$ cat src/rtl/fetch_queue_unit.sv
// Instruction fetch stage: boots from a reset vector in instruction memory, then
// streams sequential fetches into a DEPTH-entry prefetch queue drained by decode.
module fetch_queue_unit #(
  parameter int          ADDR_W    = 18,
  parameter int          DEPTH     = 4,
  parameter int unsigned BOOT_ADDR = 0
) (
  input  logic              clk,
  input  logic              rst,
  input  logic              jump,
  input  logic [31:0]       target,
  output logic              imem_en,
  output logic [ADDR_W-1:0] imem_addr,
  input  logic [31:0]       imem_rdata,
  output logic              out_valid,
  input  logic              out_ready,
  output logic [31:0]       out_pc,
  output logic [31:0]       out_instr,
  output logic              booting
);

  localparam int PTR_W = $clog2(DEPTH);
  localparam int CNT_W = PTR_W + 1;

  typedef enum logic [1:0] {BOOT_REQ, BOOT_WAIT, RUN} state_t;

  state_t            r_state;
  state_t            w_state_nxt;
  logic [31:0]       r_fetch_pc;
  logic [31:0]       r_req_pc;
  logic              r_inflight;
  logic [CNT_W-1:0]  r_count;
  logic [PTR_W-1:0]  r_wptr;
  logic [PTR_W-1:0]  r_rptr;
  logic [31:0]       r_q_pc    [DEPTH];
  logic [31:0]       r_q_instr [DEPTH];

  logic              w_issue;
  logic              w_credit;
  logic              w_run_jump;
  logic              w_push;
  logic              w_pop;

  // Queued entries plus the outstanding read must fit, so a response always has a slot.
  assign w_credit   = ({1'b0, r_count} + (CNT_W+1)'(r_inflight)) < (CNT_W+1)'(DEPTH);
  assign w_run_jump = (r_state == RUN) && jump;
  assign w_push     = r_inflight && !jump;
  assign out_valid  = !rst && (r_count != '0);
  assign w_pop      = out_valid && out_ready;
  assign out_pc     = r_q_pc[r_rptr];
  assign out_instr  = r_q_instr[r_rptr];

  always_ff @(posedge clk) begin
    if (rst) r_state <= BOOT_REQ;
    else     r_state <= w_state_nxt;
  end

  always_comb begin
    w_state_nxt = r_state;
    case (r_state)
      BOOT_REQ:  w_state_nxt = BOOT_WAIT;
      BOOT_WAIT: w_state_nxt = RUN;
      RUN:       w_state_nxt = RUN;
      default:   w_state_nxt = BOOT_REQ;
    endcase
  end

  always_comb begin
    imem_en   = 1'b0;
    imem_addr = r_fetch_pc[ADDR_W+1:2];
    booting   = 1'b1;
    w_issue   = 1'b0;
    if (!rst) begin
      case (r_state)
        BOOT_REQ: begin
          imem_en   = 1'b1;
          imem_addr = ADDR_W'(BOOT_ADDR);
        end
        RUN: begin
          booting = 1'b0;
          w_issue = w_credit && !jump;
          imem_en = w_issue;
        end
        default: ;
      endcase
    end
  end

  always_ff @(posedge clk) begin
    if (rst) begin
      r_fetch_pc <= '0;
      r_req_pc   <= '0;
      r_inflight <= 1'b0;
      r_count    <= '0;
      r_wptr     <= '0;
      r_rptr     <= '0;
    end else begin
      if (r_state == BOOT_WAIT)
        r_fetch_pc <= imem_rdata & 32'hFFFF_FFFC;
      else if (w_run_jump)
        r_fetch_pc <= target & 32'hFFFF_FFFC;
      else if (w_issue)
        r_fetch_pc <= r_fetch_pc + 32'd4;
      r_inflight <= w_issue;
      if (w_issue) r_req_pc <= r_fetch_pc;
      if (w_run_jump) begin
        r_count <= '0;
        r_wptr  <= '0;
        r_rptr  <= '0;
      end else begin
        if (w_push) r_wptr <= r_wptr + PTR_W'(1);
        if (w_pop)  r_rptr <= r_rptr + PTR_W'(1);
        r_count <= r_count + CNT_W'(w_push) - CNT_W'(w_pop);
      end
    end
  end

  always_ff @(posedge clk) begin
    if (w_push) begin
      r_q_pc[r_wptr]    <= r_req_pc;
      r_q_instr[r_wptr] <= imem_rdata;
    end
  end

endmodule

$ cat config.mk
export PLATFORM = asap7
export DESIGN_NAME = fetch_queue_unit
export DESIGN_NICKNAME = d
export VERILOG_FILES = /design/src/rtl/fetch_queue_unit.sv
export SDC_FILE = /design/constraint.sdc
export NUM_CORES = 1
export LEC_CHECK = 0
export ABC_AREA = 0
export BUFFER_PORTS_ARGS = -buffer_cell BUFx2_ASAP7_75t_R
export CAP_MARGIN = 20
export CORE_UTILIZATION = 60
export CORNER = TC
export DETAILED_ROUTE_END_ITERATION = 10
export HOLD_SLACK_MARGIN = 2.0
export PLACE_DENSITY = 0.94
export REMOVE_ABC_BUFFERS = 1
export SYNTH_ARGS = -nofsm -noshare
export SYNTH_HDL_FRONTEND = slang
export SYNTH_SLANG_ARGS = --single-unit
$ cat constraint.sdc
# times in ps, capacitances in fF
create_clock -name clk -period 550 [get_ports clk]
set_input_delay 137.5 -clock clk [delete_from_list [all_inputs] [get_ports clk]]
set_output_delay 137.5 -clock clk [all_outputs]
set_load 2 [all_outputs]
==> impl_metrics.ini, run 1 <==
[clock_network]
cts_setup_buffers = 0
cts_sinks = 320
root_buffer = BUFx4
tritoncts = built
clk-insertion-delay-late_ps = 96
cts-hold-fix-buffers = 0
ctsResizeCount = 0
clockBufferDepth = 3
htree_levels = 2
clk_pin_slew_worst_paths_ps = 16
numCtsBuffers = 38

[power_and_ir_drop]
powerDensity_nw_per_um2 = 8570
ir_drop_uv = 2470
leakage_nw = 235
finalPower_mw = 2.07

[logic_synthesis]
ys_seq_elements = 320
seq_area_frac_synth_pct = 41.6
syn_area_per_cell_um2 = 0.125
ys_warn_count = 1
syn_inst = 1792
async_flop_share_pct = 0
synthFlopType = DFFHQNx1
synth_area_um2 = 224
yosys.cell_types.count = 35

[routing]
postRouteAntennaNets = 0
firstDrtPassIters = 4
wire_per_inst_um = 2.34
drt_iter0_drc = 414
drt_wl_total_mm = 4.75
viasPerCell = 7.93
vias = 16100
drc = 0

[worst_setup_path]
crit_fanout = 40
path_cells = BUFx6f -> NAND2x1 -> OA211x2 -> AO21x1 -> BUFx2
critPathCapture = out_pc[16]
arrival_ps = 397
max_stage_delay_ps = 127
cp-start-kind = flop
crit_type = reg -> out
required_ps = 413
rr_startpoint = r_state[1]
reg2reg_depth = 6
critPathCaptureType = output port
rrSetupSlack_ps = 141
regToRegEndpoint = r_fetch_pc[26]
crit_path_top_delay_cell = DFFHQNx3

[floorplan]
rows = 71
floorplan.initialDensity_pct = 60.6
die_w_um = 21.3
io_pins = 153
core_um2 = 370
die_h_um = 21.3
die_area_um2 = 455

[sta]
relSlewSlack_pct = 32.0
post-route-period-util_pct = 97.1
hold_slack_ps = 54.5
setup_viol = 0
finalMaxSlewViolations = 0
fmax_ghz = 1.87
hold_viol = 0
tightest_slew_ps = 218
min_period_ps = 534
rsz0062_at_grt = false
fin_skew_ps = 7.15

[global_routing]
grt_max_degree = 95
grt.total_usage_pct = 12.4
grt_pass1_vias = 14700
grt.overflow.total = 0
grt_pass1_wl_mm = 7.40

[cells_and_area]
synthToLayoutAreaGrowth_pct = 7.76
fill_cells = 1690
nets = 1932
final_area_um2 = 241
diodes = 0
drive_above_1_share_pct = 32.4

[flow_run]
cap_violations = 0

[placement]
portBuffers = 148
placed_area_um2 = 231
dp_hpwl_mm = 3.13
gp_congestion = 0.551

[worst_hold_path]
hold_class = reg -> reg

[outcome]
status = complete, no violations
==> power breakdown <==
| group | switching, mW | internal (mW) |
|---|---|---|
| Combinational | 0.266 | 0.309 |
| Clock | 0.246 | 0.361 |
| Sequential | 0.0513 | 0.837 |
==> state kept, by name, summed over array words and instances, names as in the netlist, 2 cells and up, named ones only <==
name and count:
r_req_pc 30, r_count 3, r_rptr 2, r_q_instr 128
r_wptr 2, r_fetch_pc 30, r_q_pc 120, r_state 2
==> stage by stage <==
stage	setup TNS, ps	setup slack [ps]	cells	utilization, %
finish	0	15.9	2032	65.3
global route	0	5.60	2032	65.3
CTS	0	20.4	2032	65.3
detailed placement	0	88.9	1965	62.5
global placement	0	91.6	1965	62.5
floorplan	-37048	-588	1647	-
==> synth_stat cells, types with 5 or more instances <==
library cell	instances	area share, %
AND2x2	133	5.2
AND3x1	13	0.51
AO21x1	272	11
AO221x1	10	0.65
AO32x1	14	0.73
AOI21x1	68	3.5
BUFx2	134	4.4
BUFx3	5	0.20
DFFHQNx1	320	42
INVx1	168	3.3
NAND2x1	172	6.7
NOR2x1	160	6.2
OA211x2	120	6.2
OA21x2	83	3.8
OAI21x1	12	0.62
OAI22x1	6	0.39
OR2x2	12	0.47
OR3x1	25	0.98
OR4x1	21	0.96
OR5x1	7	0.36
XNOR2x2	10	0.72
==> area by class of cell <==
type / instances / area, um^2 / share of cell area, %
inverter: 169 / 7.42 / 3.07
sequential: 320 / 93.4 / 38.7
tie: 2 / 0.0875 / 0.0362
timing repair buffer: 176 / 13.8 / 5.70
multi-input combinational: 1156 / 112 / 46.5
clock inverter: 1 / 0.0729 / 0.0302
tap: 142 / 4.14 / 1.71
clock buffer: 66 / 10.5 / 4.33
==> worst min path at each step <==
stage                                to     startpoint  slack (ps)  cells past startpoint
final                     r_q_pc[2][24]  r_q_pc[2][24]          55                      1
after CTS                 r_q_pc[2][24]  r_q_pc[2][24]          55                      1
after detailed placement  r_q_pc[2][24]  r_q_pc[2][24]          55                      1
after global placement    r_q_pc[2][27]  r_q_pc[2][27]          54                      1
after global routing      r_q_pc[1][31]  r_q_pc[1][31]          56                      1
after floorplan           r_q_pc[2][16]  r_q_pc[2][16]          53                      1
==> routing by layer <==
layer	track usage, %	routed length [um]
M6	0	0
M7	0	0
M4	3.28	640
M2	28.3	1580
M3	26.1	2390
M5	2.42	142
==> cell families (layout without fill, tap and decap cells) <==
group,after synthesis,in the layout,synth area share [%]
xor gates and xnor gates,14,14,1.00
and+or+nand+nor,548,548,21.7
AOI/OAI and AO/OA,593,593,27.3
other,1,2,0.0195
adders and majority gates,1,1,0.0911
buffers and inverters,315,412,8.28
DFF,320,320,41.6
==> cell usage in the layout, fill, tap and decap left out, drive strengths merged, types with 13 or more instances in the layout <==
cell | netlist | routed
OR4 | 21 | 21
AO21 | 272 | 272
NOR2 | 160 | 160
OA211 | 120 | 120
OR3 | 25 | 25
AND3 | 13 | 13
OA21 | 83 | 83
NAND2 | 172 | 172
AOI21 | 68 | 68
DFFHQN | 320 | 320
BUF | 146 | 242
INV | 169 | 170
AND2 | 133 | 133
AO32 | 14 | 14
==> critical path: cells and delay by family (launching register included) <==
family	cells	cell delay [ps]
AO/OA/AOI/OAI	2	61
buffers and inverters	2	79
flip-flops	1	127
AND/OR/NAND/NOR	1	15
Note: power is estimated with default switching activity, not from simulation.
==> inputs of run 2 (changes only) <==
Settings changed: CAP_MARGIN 20 to not set, CORE_UTILIZATION 60 to 32, PLACE_DENSITY 0.94 to 0.62.
==> run 2 against run 1 <==
Against the previous run: fmax increased by 0.97%; critical path depth down 1; die area up 78%; combinational power rose by 2%; sequential power about the same; power shrank 3.2%; sequential share of layout area hardly changed; global-route usage shrank 4.7 points; routed wire length is 11% higher; critical endpoint is now out_pc[23]; highest routed layer unchanged.
==> impl_metrics.ini, run 2 (same netlist as run 1, synthesis figures left out) <==
[worst_setup_path]
rr_startpoint = r_fetch_pc[2]
regToRegEndpoint = r_fetch_pc[27]
max_stage_delay_ps = 105
crit_family = flip-flops
crit_type = reg -> out
required_ps = 413
reg2reg_depth = 5
crit_fanout = 64
critPathCaptureType = output port
path_cells = BUFx10 -> OA211x2 -> AO21x1 -> BUFx2
cp-start-kind = flop
crit_path_top_delay_cell = DFFHQNx3
rrSetupSlack_ps = 137
path_buf_inv = 2
arrival_ps = 391

[routing]
viasPerCell = 7.37
drc = 0
postRouteAntennaNets = 0
drt_iter0_drc = 436
vias = 15500
firstDrtPassIters = 4
wire_per_inst_um = 2.53
drt_wl_total_mm = 5.30

[cells_and_area]
regMostFlops = r_q_instr
nets = 1911
largest_reg_flops = 128
fill_cells = 3234
reg_top3 = r_q_instr (128), r_q_pc (120)
layout_commonest_cell = DFFHQNx1
synthToLayoutAreaGrowth_pct = 7.84
final_cell_mix = 318 x DFFHQNx1, 272 x AO21x1, 172 x NAND2x1, 167 x INVx1, 160 x NOR2x1
fin_cells = 2097
multiInputGateArea_um2 = 112
drive_above_1_share_pct = 31.1
regArea_um2 = 93.4
diodes = 0
final_area_um2 = 242

[sta]
min_period_ps = 529
finalMaxSlewViolations = 0
post-route-period-util_pct = 96.2
setup_viol = 0
hold_slack_ps = 54.3
rsz0062_at_grt = false
hold_viol = 0
relSlewSlack_pct = 27.7
fmax_ghz = 1.89
fin_skew_ps = 8.32
tightest_slew_ps = 231

[worst_hold_path]
whs_path_depth = 1
hold_start = r_q_pc[2][16]
hold_class = reg -> reg
holdPathEnd = r_q_pc[2][16]

[placement]
dp_hpwl_mm = 3.54
portBuffers = 148
placed_area_um2 = 234
numPlacedInstances = 2064
gp_congestion = 0.567

[clock_network]
clk_pin_slew_worst_paths_ps = 17
cts_sinks = 320
ctsResizeCount = 0
clockBufferDepth = 3
cts-hold-fix-buffers = 0
htree_levels = 1
tritoncts = built
root_buffer = BUFx8
clk-insertion-delay-late_ps = 89
numCtsBuffers = 18

[power_and_ir_drop]
finalPower_mw = 2.00
pwr-share-clk_pct = 26.6
switchingPower_mw = 0.571
power_frac_seq_pct = 44.2
internal-power_mw = 1.43
combinationalPowerShare_pct = 29.2
ir_drop_uv = 3030
leakage_nw = 232
powerDensity_nw_per_um2 = 8290
p_sw_share_pct = 28.5

[flow_run]
cap_violations = 0

[global_routing]
grt_max_degree = 93
grt_pass1_wl_mm = 7.88
grt.total_usage_pct = 7.70
grt_pass1_vias = 14300
grt.overflow.total = 0

[floorplan]
floorplan.initialDensity_pct = 32.4
rows = 97
core_um2 = 692
die_h_um = 28.5
die_w_um = 28.5
io_pins = 153
die_area_um2 = 810

[outcome]
status = complete, no violations
-- run 2: changes by cell type in the layout (fill, tap and decap cells not counted) --
cell	delta
BUFx10	-5
BUFx16f	+16
BUFx2	-7
BUFx3	-1
BUFx4	-5
BUFx4f	-3
BUFx6f	-1
BUFx8	-31
INVx3	-1
INVx5	+1
INVx6	+1
-- run 2: worst max-delay path by stage --
stage,cells past startpoint,endpoint,slack (ps),startpoint
final,4,out_pc[23],21,flop
after global routing,4,out_pc[26],10,flop
after CTS,4,out_pc[10],24,flop
after detailed placement,6,imem_addr[13],74,rst
after global placement,6,imem_addr[13],76,rst
after floorplan,2,out_instr[0],-588,flop
-- run 2: final cells by class --
type,count,share of cell area (%)
Clock buffer,30,3.13
Clock inverter,2,0.0905
Inverter,169,3.07
Multi-Input combinational cell,1156,46.4
Sequential cell,320,38.6
Tap cell,243,2.93
Tie cell,2,0.0362
Timing Repair Buffer,175,5.68
-- run 2: metal layers --
metal  track usage, %  wire length [um]  share of wire, %  vias up
M1                  -                 -                 -     6053
M3               16.0              2540                48      798
M4               1.98               500               9.4      121
M2               17.9              2110                40     8491
M6                  0                 0                 0        0
M5               1.51               148               2.8        0
M7                  0                 0                 0        -
-- run 2: power groups by stage --
stage | combinational [mW] | clock (mW) | sequential (mW)
after detailed placement | 0.593 | 0 | 0.910
after global placement | 0.589 | 0 | 0.910
after floorplan | 0.416 | 0 | 0.908
after global routing | 0.622 | 0.558 | 0.888
after CTS | 0.596 | 0.538 | 0.887
final | 0.585 | 0.534 | 0.886
-- run 2: metrics by stage --
stage | TNS (ps) | utilization (%) | setup slack (ps)
2_1_floorplan | -37048 | - | -588
4_1_cts | 0 | 34.9 | 24.4
3_3_place_gp | 0 | 33.8 | 76.1
3_5_place_dp | 0 | 33.8 | 74.3
5_1_grt | 0 | 34.9 | 10.5
6_report | 0 | 34.9 | 21.0
-- run 2: what timing repair did --
item / CTS / global route
setup endpoints to repair: 0 / 8
setup buffers: 0 / 1
endpoints found under the hold margin: 0 / 0
==> inputs of run 3 (changes only) <==
Settings changed: CTS_BUF_LIST set to BUFx4_ASAP7_75t_R.
==> run 3 against run 2 <==
Against the previous run: die area unchanged; sequential share of layout area is 0.20 points lower; via count grew 2.4%; flip-flop and latch count is the same; power is 1.2% lower; fmax increased by 4.0%; non-clock buffer count up 3; critical path depth is the same; first-iteration DRC count fell by 7.1%; clock power down 4.3%; hold slack gained 0.060 ps; clock-buffer cell count increased by 50; highest routed layer unchanged.
==> impl_metrics.ini, run 3 (same netlist as run 1, synthesis figures left out) <==
[outcome]
status = complete, no violations

[worst_setup_path]
max_stage_delay_ps = 87
regToRegEndpoint = r_fetch_pc[27]
rr_startpoint = r_fetch_pc[2]
crit_fanout = 13
reg2reg_depth = 5
cp-startpoint = r_state[1]
path_cells = INVx1 -> AND5x1 -> AO21x1 -> BUFx2
required_ps = 413
crit_path_top_delay_cell = DFFHQNx1
rrSetupSlack_ps = 138
crit_type = reg -> out
critPathCaptureType = output port
arrival_ps = 371
critPathCapture = imem_en
cp-start-kind = flop

[sta]
fmax_ghz = 1.97
min_period_ps = 508
relSlewSlack_pct = 31.6
setup_viol = 0
fin_skew_ps = 7.55
hold_viol = 0
post-route-period-util_pct = 92.4
finalMaxSlewViolations = 0
finalWorstSetupSlack_ps = 41.6
rsz0062_at_grt = false
tightest_slew_ps = 219

[clock_network]
clk_pin_slew_worst_paths_ps = 18
clk-insertion-delay-late_ps = 104
cts_sinks = 320
numCtsBuffers = 55
root_buffer = BUFx4
cts-hold-fix-buffers = 0
clockBufferDepth = 3
htree_levels = 2
tritoncts = built

[cells_and_area]
nets = 1951
fin_cells = 2158
regMostFlops = r_q_instr
layout_commonest_cell = DFFHQNx1
drive_above_1_share_pct = 33.3
final_cell_mix = 318 x DFFHQNx1, 272 x AO21x1, 172 x NAND2x1, 167 x INVx1, 160 x NOR2x1
reg_top3 = r_q_instr (128), r_q_pc (120)
synthToLayoutAreaGrowth_pct = 8.41
largest_reg_flops = 128
finalCoreUtilization_pct = 35.1
diodes = 0

[floorplan]
die_h_um = 28.5
core_um2 = 692
die_w_um = 28.5
io_pins = 153
die_area_um2 = 810
floorplan.initialDensity_pct = 32.4
rows = 97

[global_routing]
grt_pass1_vias = 14600
grt.overflow.total = 0
grt_pass1_wl_mm = 8.01
grt_max_degree = 93
grt.total_usage_pct = 7.87

[power_and_ir_drop]
leakage_nw = 231
powerDensity_nw_per_um2 = 8150
ir_drop_uv = 1870

[placement]
gp_congestion = 0.567
numPlacedInstances = 2064
dp_hpwl_mm = 3.54
portBuffers = 148
dp_slack_ps = 74.3

[routing]
drc = 0
drt_iter0_drc = 405
viasPerCell = 7.34
vias = 15800
drt_wl_total_mm = 5.37
postRouteAntennaNets = 0
wire_per_inst_um = 2.49
firstDrtPassIters = 4

[flow_run]
cap_violations = 0

[worst_hold_path]
hold_class = reg -> reg
run 3: changes by cell type in the layout (fill, tap and decap cells not counted):
cell / delta
BUFx8: -3
BUFx4: +80
INVx3: +3
INVx6: -1
BUFx2: -3
BUFx10: -5
BUFx24: -1
INVx2: +7
BUFx16f: -16
BUFx4f: -2
INVx5: -1
BUFx3: +3
run 3: area by class of cell:
type                    count  area (um^2)
fillers                  3273          449
repair buffers            178         14.0
multi-input cells        1156          112
flip-flops and latches    320         93.4
tie cells                   2       0.0875
clock inverters            10        0.612
well taps                 243         7.09
clock buffers              80         8.16
inverters                 169         7.44
run 3: power breakdown:
| part | internal, mW | leakage (nW) | switching [mW] |
|---|---|---|---|
| Clock | 0.261 | 10.1 | 0.250 |
| Combinational | 0.309 | 150 | 0.275 |
| Sequential | 0.834 | 71.2 | 0.0507 |
| Total | 1.40 | 231 | 0.575 |
run 3: how the worst min path moves through the flow:
stage | depth (start not counted) | startpoint | end
2_1_floorplan | 1 | r_q_pc[2][16] | r_q_pc[2][16]
3_3_place_gp | 1 | r_q_pc[2][21] | r_q_pc[2][21]
3_5_place_dp | 1 | r_q_pc[2][27] | r_q_pc[2][27]
4_1_cts | 2 | imem_rdata[0] | r_q_instr[1][0]
5_1_grt | 2 | imem_rdata[0] | r_q_instr[1][0]
6_report | 1 | r_q_pc[2][16] | r_q_pc[2][16]
run 3: per-stage QoR:
step | total power [mW] | setup TNS, ps | hold WS [ps] | area, um^2
after floorplan | 1.32 | -37048 | 53.4 | 213
after global placement | 1.50 | 0 | 54.4 | 234
after detailed placement | 1.50 | 0 | 54.8 | 234
after CTS | 2.00 | 0 | 52.1 | 242
after global routing | 2.05 | 0 | 49.5 | 243
final | 1.98 | 0 | 54.3 | 243
run 3: per-layer routing:
layer	up-vias	part of all wire, %	track usage (%)	routed length (um)
M7	-	0	0	0
M4	168	9.8	2.63	524
M5	0	3.3	1.80	177
M6	0	0	0	0
M1	6154	-	-	-
M2	8665	39	17.9	2120
M3	842	48	16.0	2550
run 3: what timing repair did:
| item | CTS | global route |
|---|---|---|
| setup endpoints to repair | 0 | 41 |
| setup buffers | 0 | 4 |
| resized for setup | 0 | 1 |
run 3: worst max-delay path: cells and delay by family, from the launching register on:
family / cells / cell delay (ps)
DFF: 1 / 87
buffers and inverters: 2 / 85
and+or+nand+nor: 1 / 62
AOI/OAI and AO/OA: 1 / 29
